<file path="config.mk">
export PLATFORM = asap7
export DESIGN_NAME = id_ex_stage
export DESIGN_NICKNAME = d
export VERILOG_FILES = /design/src/rtl/id_ex_stage_pkg.sv /design/src/rtl/id_ex_stage_load_use_detect.sv /design/src/rtl/id_ex_stage.sv
export SDC_FILE = /design/constraint.sdc
export NUM_CORES = 1
export LEC_CHECK = 0
export ABC_AREA = 1
export BUFFER_PORTS_ARGS = -buffer_cell BUFx2_ASAP7_75t_R
export CAP_MARGIN = 15
export CORE_MARGIN = 3
export CORE_UTILIZATION = 45
export CORNER = WC
export CTS_CLUSTER_DIAMETER = 8
export DETAILED_ROUTE_END_ITERATION = 8
export PLACE_DENSITY = 0.7
export SYNTH_ARGS = -nofsm -noshare
export SYNTH_HDL_FRONTEND = slang
export SYNTH_HIERARCHICAL = 1
export SYNTH_MINIMUM_KEEP_SIZE = 0
export SYNTH_SLANG_ARGS = --single-unit
</file>
<file path="constraint.sdc">
# times in ps, capacitances in fF
create_clock -name clk -period 940 [get_ports clk]
set_input_delay 94 -clock clk [delete_from_list [all_inputs] [get_ports clk]]
set_output_delay 94 -clock clk [all_outputs]
set_load 2 [all_outputs]
</file>
<file path="src/rtl/id_ex_stage_pkg.sv">
// id_ex_stage_pkg: shared types for the ID/EX pipeline register.
//   regfilemux_sel_t : writeback source select carried to EX/MEM/WB
//   ex_payload_t     : fixed-width ID/EX register payload (ctrl bundle kept separate)
//   is_load()        : true for writeback sources fed by a memory load
//   X0               : architectural zero register address
package id_ex_stage_pkg;

    localparam int unsigned XLEN  = 32;
    localparam int unsigned REG_W = 5;

    localparam logic [REG_W-1:0] X0 = 5'd0;

    typedef enum logic [3:0] {
        alu_out  = 4'd0,
        br_en    = 4'd1,
        u_imm    = 4'd2,
        lw       = 4'd3,
        pc_plus4 = 4'd4,
        lb       = 4'd5,
        lbu      = 4'd6,
        lh       = 4'd7,
        lhu      = 4'd8
    } regfilemux_sel_t;

    typedef struct packed {
        logic              valid;
        logic [XLEN-1:0]   pc;
        logic [REG_W-1:0]  rs1;
        logic [REG_W-1:0]  rs2;
        logic [REG_W-1:0]  rd;
        logic              load_regfile;
        regfilemux_sel_t   regfile_sel;
        logic [XLEN-1:0]   rs1_out;
        logic [XLEN-1:0]   rs2_out;
        logic [XLEN-1:0]   imm;
    } ex_payload_t;

    // Bubble: nothing valid, nothing written, no source that could match a forward.
    localparam ex_payload_t EX_BUBBLE = '{
        valid:        1'b0,
        pc:           '0,
        rs1:          X0,
        rs2:          X0,
        rd:           X0,
        load_regfile: 1'b0,
        regfile_sel:  alu_out,
        rs1_out:      '0,
        rs2_out:      '0,
        imm:          '0
    };

    function automatic logic is_load(input regfilemux_sel_t sel);
        return (sel == lb) || (sel == lbu) || (sel == lh) || (sel == lhu) || (sel == lw);
    endfunction

endpackage

</file>
<file path="src/rtl/id_ex_stage_load_use_detect.sv">
// load_use_detect: combinational load-use hazard detector.
// Flags when the instruction now in EX is a load whose rd is read by the
// instruction in ID; EX/MEM forwarding cannot cover that case.
//   inputs : ex_valid, ex_load_regfile, ex_regfile_sel, ex_rd,
//            id_valid, id_rs1/id_rs1_used, id_rs2/id_rs2_used
//   output : hz_c (combinational)
module load_use_detect
    import id_ex_stage_pkg::*;
(
    input  logic             ex_valid,
    input  logic             ex_load_regfile,
    input  regfilemux_sel_t  ex_regfile_sel,
    input  logic [REG_W-1:0] ex_rd,
    input  logic             id_valid,
    input  logic [REG_W-1:0] id_rs1,
    input  logic             id_rs1_used,
    input  logic [REG_W-1:0] id_rs2,
    input  logic             id_rs2_used,
    output logic             hz_c
);

    logic ex_is_load_c;
    logic src_match_c;

    assign ex_is_load_c = ex_valid && ex_load_regfile && is_load(ex_regfile_sel) && (ex_rd != X0);
    assign src_match_c  = (id_rs1_used && (id_rs1 == ex_rd)) || (id_rs2_used && (id_rs2 == ex_rd));
    assign hz_c         = ex_is_load_c && id_valid && src_match_c;

endmodule

</file>
<file path="src/rtl/id_ex_stage.sv">
// id_ex_stage: ID/EX pipeline register with load-use stall and bubble/flush.
// Optional performance counters are built when ID_EX_PERF_EN is defined.
//   clk, rst           : clock, asynchronous active-high reset
//   id_*               : decoded ID-stage instruction and regfile read data
//   wb_*               : writeback port, bypassed into captured operands
//   mem_stall, flush   : freeze pipeline / kill ID instruction
//   stall_id           : combinational, holds PC and IF/ID
//   ex_*               : registered EX-stage view (1-cycle latency)
//   perf_*_cnt         : saturating bubble counters (ID_EX_PERF_EN only)
module id_ex_stage
    import id_ex_stage_pkg::*;
#(
    parameter int unsigned CTRL_W = 16
`ifdef ID_EX_PERF_EN
    ,
    parameter int unsigned PERF_W = 32
`endif
) (
    input  logic              clk,
    input  logic              rst,
    input  logic              id_valid,
    input  logic [XLEN-1:0]   id_pc,
    input  logic [REG_W-1:0]  id_rs1,
    input  logic [REG_W-1:0]  id_rs2,
    input  logic              id_rs1_used,
    input  logic              id_rs2_used,
    input  logic [REG_W-1:0]  id_rd,
    input  logic              id_load_regfile,
    input  regfilemux_sel_t   id_regfile_sel,
    input  logic [XLEN-1:0]   id_rs1_out,
    input  logic [XLEN-1:0]   id_rs2_out,
    input  logic [XLEN-1:0]   id_imm,
    input  logic [CTRL_W-1:0] id_ctrl,
    input  logic              wb_load_regfile,
    input  logic [REG_W-1:0]  wb_rd,
    input  logic [XLEN-1:0]   wb_data,
    input  logic              mem_stall,
    input  logic              flush,
    output logic              stall_id,
    output logic              ex_valid,
    output logic [XLEN-1:0]   ex_pc,
    output logic [REG_W-1:0]  ex_rs1,
    output logic [REG_W-1:0]  ex_rs2,
    output logic [REG_W-1:0]  ex_rd,
    output logic              ex_load_regfile,
    output regfilemux_sel_t   ex_regfile_sel,
    output logic [XLEN-1:0]   ex_rs1_out,
    output logic [XLEN-1:0]   ex_rs2_out,
    output logic [XLEN-1:0]   ex_imm,
    output logic [CTRL_W-1:0] ex_ctrl
`ifdef ID_EX_PERF_EN
    ,
    output logic [PERF_W-1:0] perf_loaduse_cnt,
    output logic [PERF_W-1:0] perf_flush_cnt
`endif
);

    ex_payload_t       ex_q, ex_d;
    logic [CTRL_W-1:0] ctrl_q, ctrl_d;
    logic              hz_c;
    logic              byp1_c, byp2_c;

    load_use_detect u_load_use_detect (
        .ex_valid        (ex_q.valid),
        .ex_load_regfile (ex_q.load_regfile),
        .ex_regfile_sel  (ex_q.regfile_sel),
        .ex_rd           (ex_q.rd),
        .id_valid        (id_valid),
        .id_rs1          (id_rs1),
        .id_rs1_used     (id_rs1_used),
        .id_rs2          (id_rs2),
        .id_rs2_used     (id_rs2_used),
        .hz_c            (hz_c)
    );

    assign stall_id = hz_c || mem_stall;

    // Write-through: the regfile read this cycle misses a same-cycle WB write.
    assign byp1_c = wb_load_regfile && (wb_rd != X0) && (wb_rd == id_rs1);
    assign byp2_c = wb_load_regfile && (wb_rd != X0) && (wb_rd == id_rs2);

    // Next state: hold on mem_stall, bubble on flush/hazard/empty ID, else capture.
    always_comb begin
        ex_d   = ex_q;
        ctrl_d = ctrl_q;
        if (!mem_stall) begin
            if (flush || hz_c || !id_valid) begin
                ex_d   = EX_BUBBLE;
                ctrl_d = '0;
            end else begin
                ex_d.valid        = 1'b1;
                ex_d.pc           = id_pc;
                ex_d.rs1          = id_rs1_used ? id_rs1 : X0;
                ex_d.rs2          = id_rs2_used ? id_rs2 : X0;
                ex_d.rd           = id_load_regfile ? id_rd : X0;
                ex_d.load_regfile = id_load_regfile;
                ex_d.regfile_sel  = id_regfile_sel;
                ex_d.rs1_out      = byp1_c ? wb_data : id_rs1_out;
                ex_d.rs2_out      = byp2_c ? wb_data : id_rs2_out;
                ex_d.imm          = id_imm;
                ctrl_d            = id_ctrl;
            end
        end
    end

    always_ff @(posedge clk or posedge rst) begin
        if (rst) begin
            ex_q   <= EX_BUBBLE;
            ctrl_q <= '0;
        end else begin
            ex_q   <= ex_d;
            ctrl_q <= ctrl_d;
        end
    end

    assign ex_valid        = ex_q.valid;
    assign ex_pc           = ex_q.pc;
    assign ex_rs1          = ex_q.rs1;
    assign ex_rs2          = ex_q.rs2;
    assign ex_rd           = ex_q.rd;
    assign ex_load_regfile = ex_q.load_regfile;
    assign ex_regfile_sel  = ex_q.regfile_sel;
    assign ex_rs1_out      = ex_q.rs1_out;
    assign ex_rs2_out      = ex_q.rs2_out;
    assign ex_imm          = ex_q.imm;
    assign ex_ctrl         = ctrl_q;

`ifdef ID_EX_PERF_EN
    logic [PERF_W-1:0] loaduse_q, loaduse_d;
    logic [PERF_W-1:0] flushc_q, flushc_d;

    // A flush that coincides with a hazard is counted as a flush bubble.
    always_comb begin
        loaduse_d = loaduse_q;
        flushc_d  = flushc_q;
        if (!mem_stall) begin
            if (flush) begin
                if (flushc_q != '1) flushc_d = flushc_q + PERF_W'(1);
            end else if (hz_c) begin
                if (loaduse_q != '1) loaduse_d = loaduse_q + PERF_W'(1);
            end
        end
    end

    always_ff @(posedge clk or posedge rst) begin
        if (rst) begin
            loaduse_q <= '0;
            flushc_q  <= '0;
        end else begin
            loaduse_q <= loaduse_d;
            flushc_q  <= flushc_d;
        end
    end

    assign perf_loaduse_cnt = loaduse_q;
    assign perf_flush_cnt   = flushc_q;
`endif

endmodule

</file>
Word-level counts from Yosys, hierarchy flattened:

Cells that the tools add are included.

* register bits: 165
* bits of input ports: 209
* output and inout port bits: 166
* logic and storage cells: 48

* equality and inequality tests: 9
* muxes and demuxes: 7
* reductions and logical operators: 21

Operator list (number)
* $mux 149: 1
* $mux 32: 2
* $eq 5x5->1: 4
* $mux 16: 1
* $mux 5: 3
* $eq 4x3->1 const B: 3
* $logic_and 1x1->1: 10
* $reduce_bool 5->1: 2
* $logic_or 1x1->1: 8
* $eq 4x2->1 const B: 1
* $eq 4x4->1 const B: 1
* $logic_not 1->1: 1

Depth between registers and ports, before layout:

Gate-level depths: netlist (run 1).

* word-level depth: 12
* gate-level depth with buffers: 12

Modules after synthesis:

The synthesis (run 1) kept the hierarchy.

Modules (own cells, without submodules)
* id_ex_stage: times used 1, cells an instance 785, area each 122.880 um2
* load_use_detect: times used 1, cells an instance 32, area each 4.010 um2

Least setup slack after synthesis (run 1):

Ideal clock, no wire load.

* kind: reg2reg
* from: register ex_q, in the netlist ex_rd[4]
* to: register ex_q, in the netlist ex_regfile_sel[1]
* setup time: 35.8 ps
* arrival: 461.8 ps
* data required time: 904.2 ps
* path slack: 442.4 ps
* cell stages (with the launch flop): 11
* cell sequence: DFFASRHQNx1 > INVx1 > XOR2x1 > NOR2x1 > NAND3x1 > AOI21x1 > INVx1 > AND4x1 > BUFx3 > BUFx2 > AO22x1

* longest elaborated chain between the ends: 7
* elaborated cells on any way between the ends: 12
* those cells by class: eq/ne (2); mux (1); reduce/logical (9)

RTL lines
* from (decl): RTL line id_ex_stage.sv:58 `ex_payload_t ex_q, ex_d;`
* from (signal assigned): RTL line id_ex_stage.sv:108 `ex_q <= EX_BUBBLE;`
* from (signal assigned): RTL line id_ex_stage.sv:111 `ex_q <= ex_d;`
* $eq 5x5->1 / $reduce_bool 5->1 (equally long branches): RTL line id_ex_stage_load_use_detect.sv:26, id_ex_stage_load_use_detect.sv:25
* $logic_and 1x1->1, on equally long branches: RTL line id_ex_stage_load_use_detect.sv:26, id_ex_stage_load_use_detect.sv:25
* $logic_or 1x1->1 / $logic_and 1x1->1 (equally long branches): RTL line id_ex_stage_load_use_detect.sv:26, id_ex_stage_load_use_detect.sv:27
* $logic_and 1x1->1 *: RTL line id_ex_stage_load_use_detect.sv:27 `assign hz_c = ex_is_load_c && id_valid && src_match_c;`
* named net hz_c: RTL line id_ex_stage.sv:60 `logic hz_c;`
* $logic_or 1x1->1 * (2 in a row): RTL line id_ex_stage.sv:87 `if (flush || hz_c || !id_valid) begin`
* $mux 149 *: RTL line id_ex_stage.sv:87

Mark *: on every way through the listed nets, which the timed path passes. The rest lies on a longest branch.
A chain may end at the register's enable or synchronous reset.

Worst setup path after layout (run 1):

* from: register ex_q, in the netlist ex_rd[4]
* to: register ex_q, in the netlist ex_rs2_out[18]

The elaborated chain is that of the path after synthesis.

==> results_dict.tcl, run 1 <==
set metrics [dict create \
    cp.depth 11 \
    die_x_um 22.79 \
    cts_setup_buffers 0 \
    synth_top_cell_by_area "DFFASRHQNx1" \
    hold_depth 3 \
    antenna_left 0 \
    maxCapViolCount 0 \
    finalClockSkew_ps 10.95 \
    power.leakage_uw 1.719 \
    yosys_warnings 33 \
    drive_above_1_share_pct 40.49 \
    cp_top_family "buffers and inverters" \
    syn_inst 817 \
    hold_violations 0 \
    worstReg2RegStart "ex_rd[4]$_DFFE_PP0N_" \
    drc 0 \
    vdd_drop_max_uv 1174 \
    synth_area_um2 126.9 \
    path_buf_inv 4 \
    cts_inserted_buffers 17 \
    endpoint "ex_rs2_out[18]$_DFFE_PP0N_" \
    setup_viol 0 \
    vias_per_cell 6.521 \
    startpoint_type "flop" \
    cts.hold.buffers_added 156 \
    area_growth_pct 39.57 \
    die_h_um 22.79 \
    yosys_register_bits 165 \
    cts_buffer_depth 2 \
    clk_pin_slew_ps 28 \
    grt_overflow 0 \
    synth_flop_cell "DFFASRHQNx1" \
    post_cts_resized 0 \
    finalSetupTns_ps 0 \
    grt_pass1_vias 9827 \
    num_vias 10600 \
    cpMaxStageDelayCell "BUFx5" \
    reg2reg_to "ex_rs2_out[18]$_DFFE_PP0N_" \
    io_pins 375 \
    synth_most_common_cell "INVx1" \
    ys_async_sr_fraction_pct 100.0 \
    ys_top_cells_by_count "INVx1 (173), DFFASRHQNx1 (165), OAI21x1 (129)" \
    path_max_fanout 48 \
    cts_tree "built" \
    cts_sinks 165 \
    dieArea_um2 519.5 \
    r2r_cells 11 \
    crit_chain "INVx1, XOR2x1, NOR2x1, NAND3x1, AOI21x1, INVx1, AND4x1, BUFx5, OAI21x1, OAI21x1, BUFx2" \
    power.density_nw_per_um2 1988 \
    finalCriticalPeriod_ps 617.4 \
    first_iter_violations 266 \
    reg2reg_slack_ps 323 \
    synth.distinct_cells 25 \
    seq_area_frac_synth_pct 49.29 \
    nets 1700 \
    place_hpwl_um 3322 \
    synth_area_leaders "DFFASRHQNx1 (49%), OAI21x1 (12%), AO22x1 (8.8%)" \
    cp_slowest_stage_delay_ps 91 \
    synth_top_area_share_pct 49.29 \
    row_count 61 \
    h-tree-depth 4 \
    hold_class "in2reg" \
    clkLatencyLatePin_ps 128 \
    dr.pass1.iters 5 \
    whs_ps 5.832 \
    maxSlewViolCount 0 \
    grtUsageTotal_pct 9.678 \
    wire_per_inst_um 2.654 \
    wl_um 4315 \
    fmax_mhz 1620 \
    worst_pin_slew_ps 290.2 \
    grt_pass1_wl_um 6083 \
    cp_data_required_time_ps 1035 \
    grt_max_degree 107 \
    cp-end-kind "flop" \
    start_util_pct 46.02 \
    outcome "completed" \
    diodes 0 \
    finalCritPeriodShare_pct 65.68 \
    root_buffer "BUFx4" \
    gp_congestion 0.5467 \
    cp-startpoint "ex_rd[4]$_DFFE_PP0N_" \
    port_buffers 374 \
    critical_path_arrival_ps 712 \
    core_um2 275.7 \
    worstSetupPathType "reg2reg" \
    slew_headroom_pct 9.320 \
    syn_area_per_cell_um2 0.1553 \
    rsz0062_at_grt "no" \
]
-- power breakdown --
group          leakage [uW]  total (uW)  internal, uW  switching [uW]
Clock                 0.103         145          69.1            76.0
Sequential            0.323         117           114            2.57
Combinational          1.29        89.7          37.2            51.2
Total                  1.72         352           220             130
-- worst min path at each step --
stage,startpoint,to,slack [ps]
floorplan,id_rs1_out[0],ex_rs1_out[0]$_DFFE_PP0N_,99
global placement,ex_rs1_out[6]$_DFFE_PP0N_,ex_rs1_out[6]$_DFFE_PP0N_,98
detailed placement,ex_rs2_out[16]$_DFFE_PP0N_,ex_rs2_out[16]$_DFFE_PP0N_,100
CTS,wb_data[22],ex_rs2_out[22]$_DFFE_PP0N_,0.01
global route,wb_data[12],ex_rs1_out[12]$_DFFE_PP0N_,0.4
finish,wb_data[23],ex_rs2_out[23]$_DFFE_PP0N_,6
-- per-stage QoR --
stage	setup slack [ps]	util (%)	area (um^2)	cells	power (uW)
3_3_place_gp	377.6	57.19	157.7	1418	198.6
5_1_grt	308.2	64.24	177.1	1626	363.7
4_1_cts	344.4	63.71	175.6	1606	352.2
3_5_place_dp	366.7	57.19	157.7	1418	199.0
6_report	322.6	64.24	177.1	1626	352.0
2_1_floorplan	54.24	-	134.1	981	170.4
-- registers in the layout, indices dropped and copies added, names as in the netlist --
signal / cells
ex_load_regfile: 1
ex_rs2_out: 32
ex_valid: 1
ex_pc: 32
ex_rs1_out: 32
ex_rs2: 5
ex_ctrl: 16
ex_rd: 5
ex_imm: 32
ex_rs1: 5
ex_regfile_sel: 4
-- cell usage in the layout, fill, tap and decap left out, drive strengths merged --
| master | instances |
|---|---|
| OAI21 | 129 |
| AO21 | 1 |
| AND2 | 2 |
| NAND2 | 67 |
| XOR2 | 20 |
| TIEHI | 165 |
| AOI21 | 68 |
| AND4 | 1 |
| DFFASRHQN | 165 |
| AO22 | 85 |
| NAND3 | 5 |
| AO32 | 15 |
| BUF | 577 |
| NOR2 | 11 |
| INV | 181 |
| AOI22 | 1 |
| NOR3 | 4 |
| CKINVDC | 7 |
-- layer usage --
layer	GRT usage, %	wire length (um)	vias to the layer above
M1	-	-	3813
M6	0	0	0
M7	0	0	-
M4	6.752	758	236
M3	16.36	1755	921
M2	18.91	1305	5631
M5	6.467	496	2
-- final cells by class --
class                   count  area [um^2]
multi-input cells         409        48.51
well taps                 122        3.558
tie cells                 165        7.217
inverters                 173        7.611
fillers                  1372        98.60
repair buffers            560        41.07
flip-flops and latches    165        62.55
clock inverters            15        3.222
clock buffers              17        3.368
-- cell families (layout without fill, tap and decap cells) --
group                     after synthesis  after routing  synth area share (%)
and+or+nand+nor                        90             90                 7.124
buffers and inverters                 242            765                 12.44
other                                   1            165               0.03447
DFF                                   165            165                 49.29
xor gates and xnor gates               20             20                 2.643
AOI/OAI and AO/OA                     299            299                 28.46
-- tightest hold or removal path, delay by kind of cell --
kind	cells	cell delay (ps)
compound gates	2	35
buf+inv	1	28
(Power assumes the default switching activity.)
==> inputs of run 2 (changes only) <==
--- a/config.mk
+++ b/config.mk
@@ -5,7 +5,7 @@
 export SDC_FILE = /design/constraint.sdc
 export NUM_CORES = 1
 export LEC_CHECK = 0
-export ABC_AREA = 1
+export ABC_AREA = 0
 export BUFFER_PORTS_ARGS = -buffer_cell BUFx2_ASAP7_75t_R
 export CAP_MARGIN = 15
 export CORE_MARGIN = 3
@@ -13,7 +13,7 @@
 export CORNER = WC
 export CTS_CLUSTER_DIAMETER = 8
 export DETAILED_ROUTE_END_ITERATION = 8
-export PLACE_DENSITY = 0.7
+export PLACE_DENSITY = 0.73
 export SYNTH_ARGS = -nofsm -noshare
 export SYNTH_HDL_FRONTEND = slang
 export SYNTH_HIERARCHICAL = 1
==> constraint.sdc (replaced) <==
# times in ps, capacitances in fF
create_clock -name clk -period 500 [get_ports clk]
set_input_delay 50 -clock clk [delete_from_list [all_inputs] [get_ports clk]]
set_output_delay 50 -clock clk [all_outputs]
set_load 2 [all_outputs]
==> run 2 against run 1 <==
  * Critical path depth unchanged
  * Global-route usage up 1.1 points
  * Largest power group unchanged
  * Critical path type unchanged
  * Core utilization increased by 10 points
  * The flow now finishes with violations (max-slew violations, negative setup slack)
  * Clock skew decreased by 0.21 ps
  * First-iteration DRC count did not move
  * Routed wire length up 18%
  * Register-to-register slack got worse by 390 ps
  * Die area shrank 1.7%
==> results_dict.tcl, run 2 <==
set metrics [dict create \
    hold_class "in2reg" \
    vdd_drop_max_uv 2030 \
    cts_inserted_buffers 17 \
    final_cell_mix "BUFx2 (716), DFFASRHQNx1 (165), TIEHIx1 (165), INVx1 (162), AO22x2 (81)" \
    place_hpwl_um 3373 \
    antenna_left 0 \
    maxSlewViolCount 107 \
    fmax_mhz 1748 \
    h-tree-depth 4 \
    power.density_nw_per_um2 3448 \
    cp-end-kind "flop" \
    cts_sinks 165 \
    r2r_cells 11 \
    synth_area_leaders "DFFASRHQNx1 (50%), AO22x1 (9.0%), AND2x2 (6.8%)" \
    synth_top_area_share_pct 50.48 \
    io_pins 375 \
    finalClockSkew_ps 10.75 \
    finalCriticalPeriod_ps 572.2 \
    clk_pin_slew_ps 31 \
    dr.pass1.iters 4 \
    drc 0 \
    synth_flop_cell "DFFASRHQNx1" \
    wl_m3_um 2266 \
    path_max_fanout 11 \
    synth.distinct_cells 29 \
    nets 1888 \
    cpMaxStageDelayCell "DFFASRHQNx1" \
    hold_violations 0 \
    ys_top_cells_by_count "INVx1 (170), DFFASRHQNx1 (165), AND2x2 (97)" \
    synth_top_cell_by_area "DFFASRHQNx1" \
    wire_per_inst_um 2.818 \
    crit_top_cell "BUFx12f" \
    grt_pass1_vias 11060 \
    seqPwrFrac_pct 32.0 \
    dieArea_um2 510.4 \
    seq_area_frac_synth_pct 50.48 \
    syn_area_per_cell_um2 0.1522 \
    dp_cells 1429 \
    fillCellCount 1089 \
    cts_buffer_depth 2 \
    first_iter_violations 266 \
    wl_m2_um 1449 \
    diodes 0 \
    endpoint "ex_rs1[2]$_DFFE_PP0N_" \
    top_layer "M6" \
    final_common_cell "BUFx2" \
    violations "max-slew violations, negative setup slack" \
    cts_tree "built" \
    power.leakage_uw 2.428 \
    cp-startpoint "ex_rd[1]$_DFFE_PP0N_" \
    grt_max_degree 140 \
    yosys_warnings 33 \
    grt_pass1_wl_um 6773 \
    slew_headroom_pct -46.84 \
    root_buffer "BUFx4" \
    cp.depth 11 \
    finalCritPeriodShare_pct 114.4 \
    p_sw_uw 240.1 \
    startpoint_type "flop" \
    syn_inst 814 \
    whs_ps 4.390 \
    yosys_register_bits 165 \
    vias_per_cell 6.811 \
    wl_m4_um 905 \
    num_vias 12340 \
    cp_top_family "buffers and inverters" \
    synth_most_common_cell "INVx1" \
    path_buf_inv 5 \
    grtUsageTotal_pct 10.76 \
    die_h_um 22.59 \
    gp_congestion 0.5582 \
    sw_frac_of_total_pct 34.86 \
    worstSetupPathType "reg2reg" \
    cp_data_required_time_ps 587 \
    drive_above_1_share_pct 61.11 \
    row_count 60 \
    maxCapViolCount 0 \
    synth_area_um2 123.9 \
    wl_um 5107 \
    ys_async_sr_fraction_pct 100.0 \
    setup_viol 166 \
    fin_util_pct 74.64 \
    p_int_uw 446.3 \
    outcome "finished, violations left" \
    cp_slowest_stage_delay_ps 97 \
    rsz0062_at_grt "yes" \
    fin_ws_ps -72.20 \
    area_growth_pct 61.25 \
    worst_pin_slew_ps 469.9 \
    combinationalPowerShare_pct 28.6 \
    critical_path_arrival_ps 659 \
    reg2reg_slack_ps -72 \
    port_buffers 374 \
    reg2reg_to "ex_rs1[2]$_DFFE_PP0N_" \
    worstReg2RegStart "ex_rd[1]$_DFFE_PP0N_" \
    stdcell_count 1812 \
    p_clk_share_pct 39.4 \
    die_x_um 22.59 \
    grt_overflow 0 \
    crit_chain "INVx2, BUFx3, XNOR2x2, AND3x1, OA211x2, NOR2x2, BUFx6f, AND3x4, BUFx12f, BUFx12f, AO32x1" \
    core_um2 267.7 \
    start_util_pct 46.29 \
    clkLatencyLatePin_ps 127 \
]
run 2: changes by cell type in the layout (fill, tap and decap cells not counted), moves of 37 or more:
cell / change
BUFx2: +161
AND4x1: +65
NAND2x1: -67
AOI21x1: -68
AO22x2: +81
AND2x2: +59
AND2x4: +37
AO22x1: -81
OAI21x1: -128
run 2: final cells by class:
class / count / area, um^2 / area share (%)
tie: 165 / 7.217 / 3.612
clock inverter: 14 / 2.901 / 1.452
sequential: 165 / 62.55 / 31.31
timing repair buffer: 763 / 60.77 / 30.42
tap: 120 / 3.499 / 1.751
clock buffer: 18 / 3.543 / 1.773
inverter: 170 / 7.625 / 3.817
multi-input combinational: 397 / 51.69 / 25.87
run 2: per-layer routing:
metal	track usage (%)	vias to the layer above
M7	0	-
M6	0	0
M5	6.280	2
M4	6.799	257
M3	19.72	1260
M2	20.63	6504
M1	-	4318
run 2: how the worst min path moves through the flow:
| stage | end | startpoint | slack [ps] | cells after the start |
|---|---|---|---|---|
| after floorplan | ex_ctrl[10]$_DFFE_PP0N_ | id_ctrl[10] | 60 | 1 |
| after global placement | ex_imm[12]$_DFFE_PP0N_ | id_imm[12] | 85 | 2 |
| after detailed placement | ex_imm[12]$_DFFE_PP0N_ | id_imm[12] | 86 | 2 |
| after CTS | ex_pc[0]$_DFFE_PP0N_ | id_pc[0] | 0.07 | 4 |
| after global routing | ex_rs1_out[5]$_DFFE_PP0N_ | id_rs1_out[5] | -1 | 4 |
| final | ex_rs2_out[10]$_DFFE_PP0N_ | wb_data[10] | 4 | 4 |
run 2: kinds of logic (layout without fill, tap and decap cells):
kind of cell	after synthesis	count (layout)	synth area share (%)
other	1	165	0.03530
and+or+nand+nor	177	178	13.76
adders and majority gates	1	1	0.1059
buffers and inverters	252	965	11.08
DFF	165	165	50.48
AOI/OAI and AO/OA	198	198	21.85
xor gates and xnor gates	20	20	2.683
run 2: repair_timing:
action / CTS / global route
hold endpoints to repair: 251 / 46
hold buffers: 281 / 45
resized for setup: 9 / 151
gates cloned: 0 / 15
endpoints found under the setup margin: 164 / 166
pin swaps: 6 / 101
setup buffers: 5 / 5
run 2: through the flow:
step	TNS [ps]	cell area, um^2	total power (uW)	worst slack (ps)
2_1_floorplan	-1578	134.4	312.8	-28.31
3_3_place_gp	-1928	161.6	367.4	-21.20
3_5_place_dp	-2952	161.6	368.2	-29.29
4_1_cts	-8222	189.2	667.7	-62.58
5_1_grt	-10123	199.8	707.2	-77.54
6_report	-9456	199.8	688.8	-72.20
run 2: tightest hold or removal path: stages:
cell and delay [ps]:
BUFx2 24, AND4x1 25, AND4x1 26, AO211x2 28
run 2: power groups by stage:
stage	clock [uW]	combinational [uW]	sequential (uW)
2_1_floorplan	0	88.4	224
3_3_place_gp	0	143	225
3_5_place_dp	0	143	225
4_1_cts	273	175	220
5_1_grt	281	206	221
6_report	271	197	220
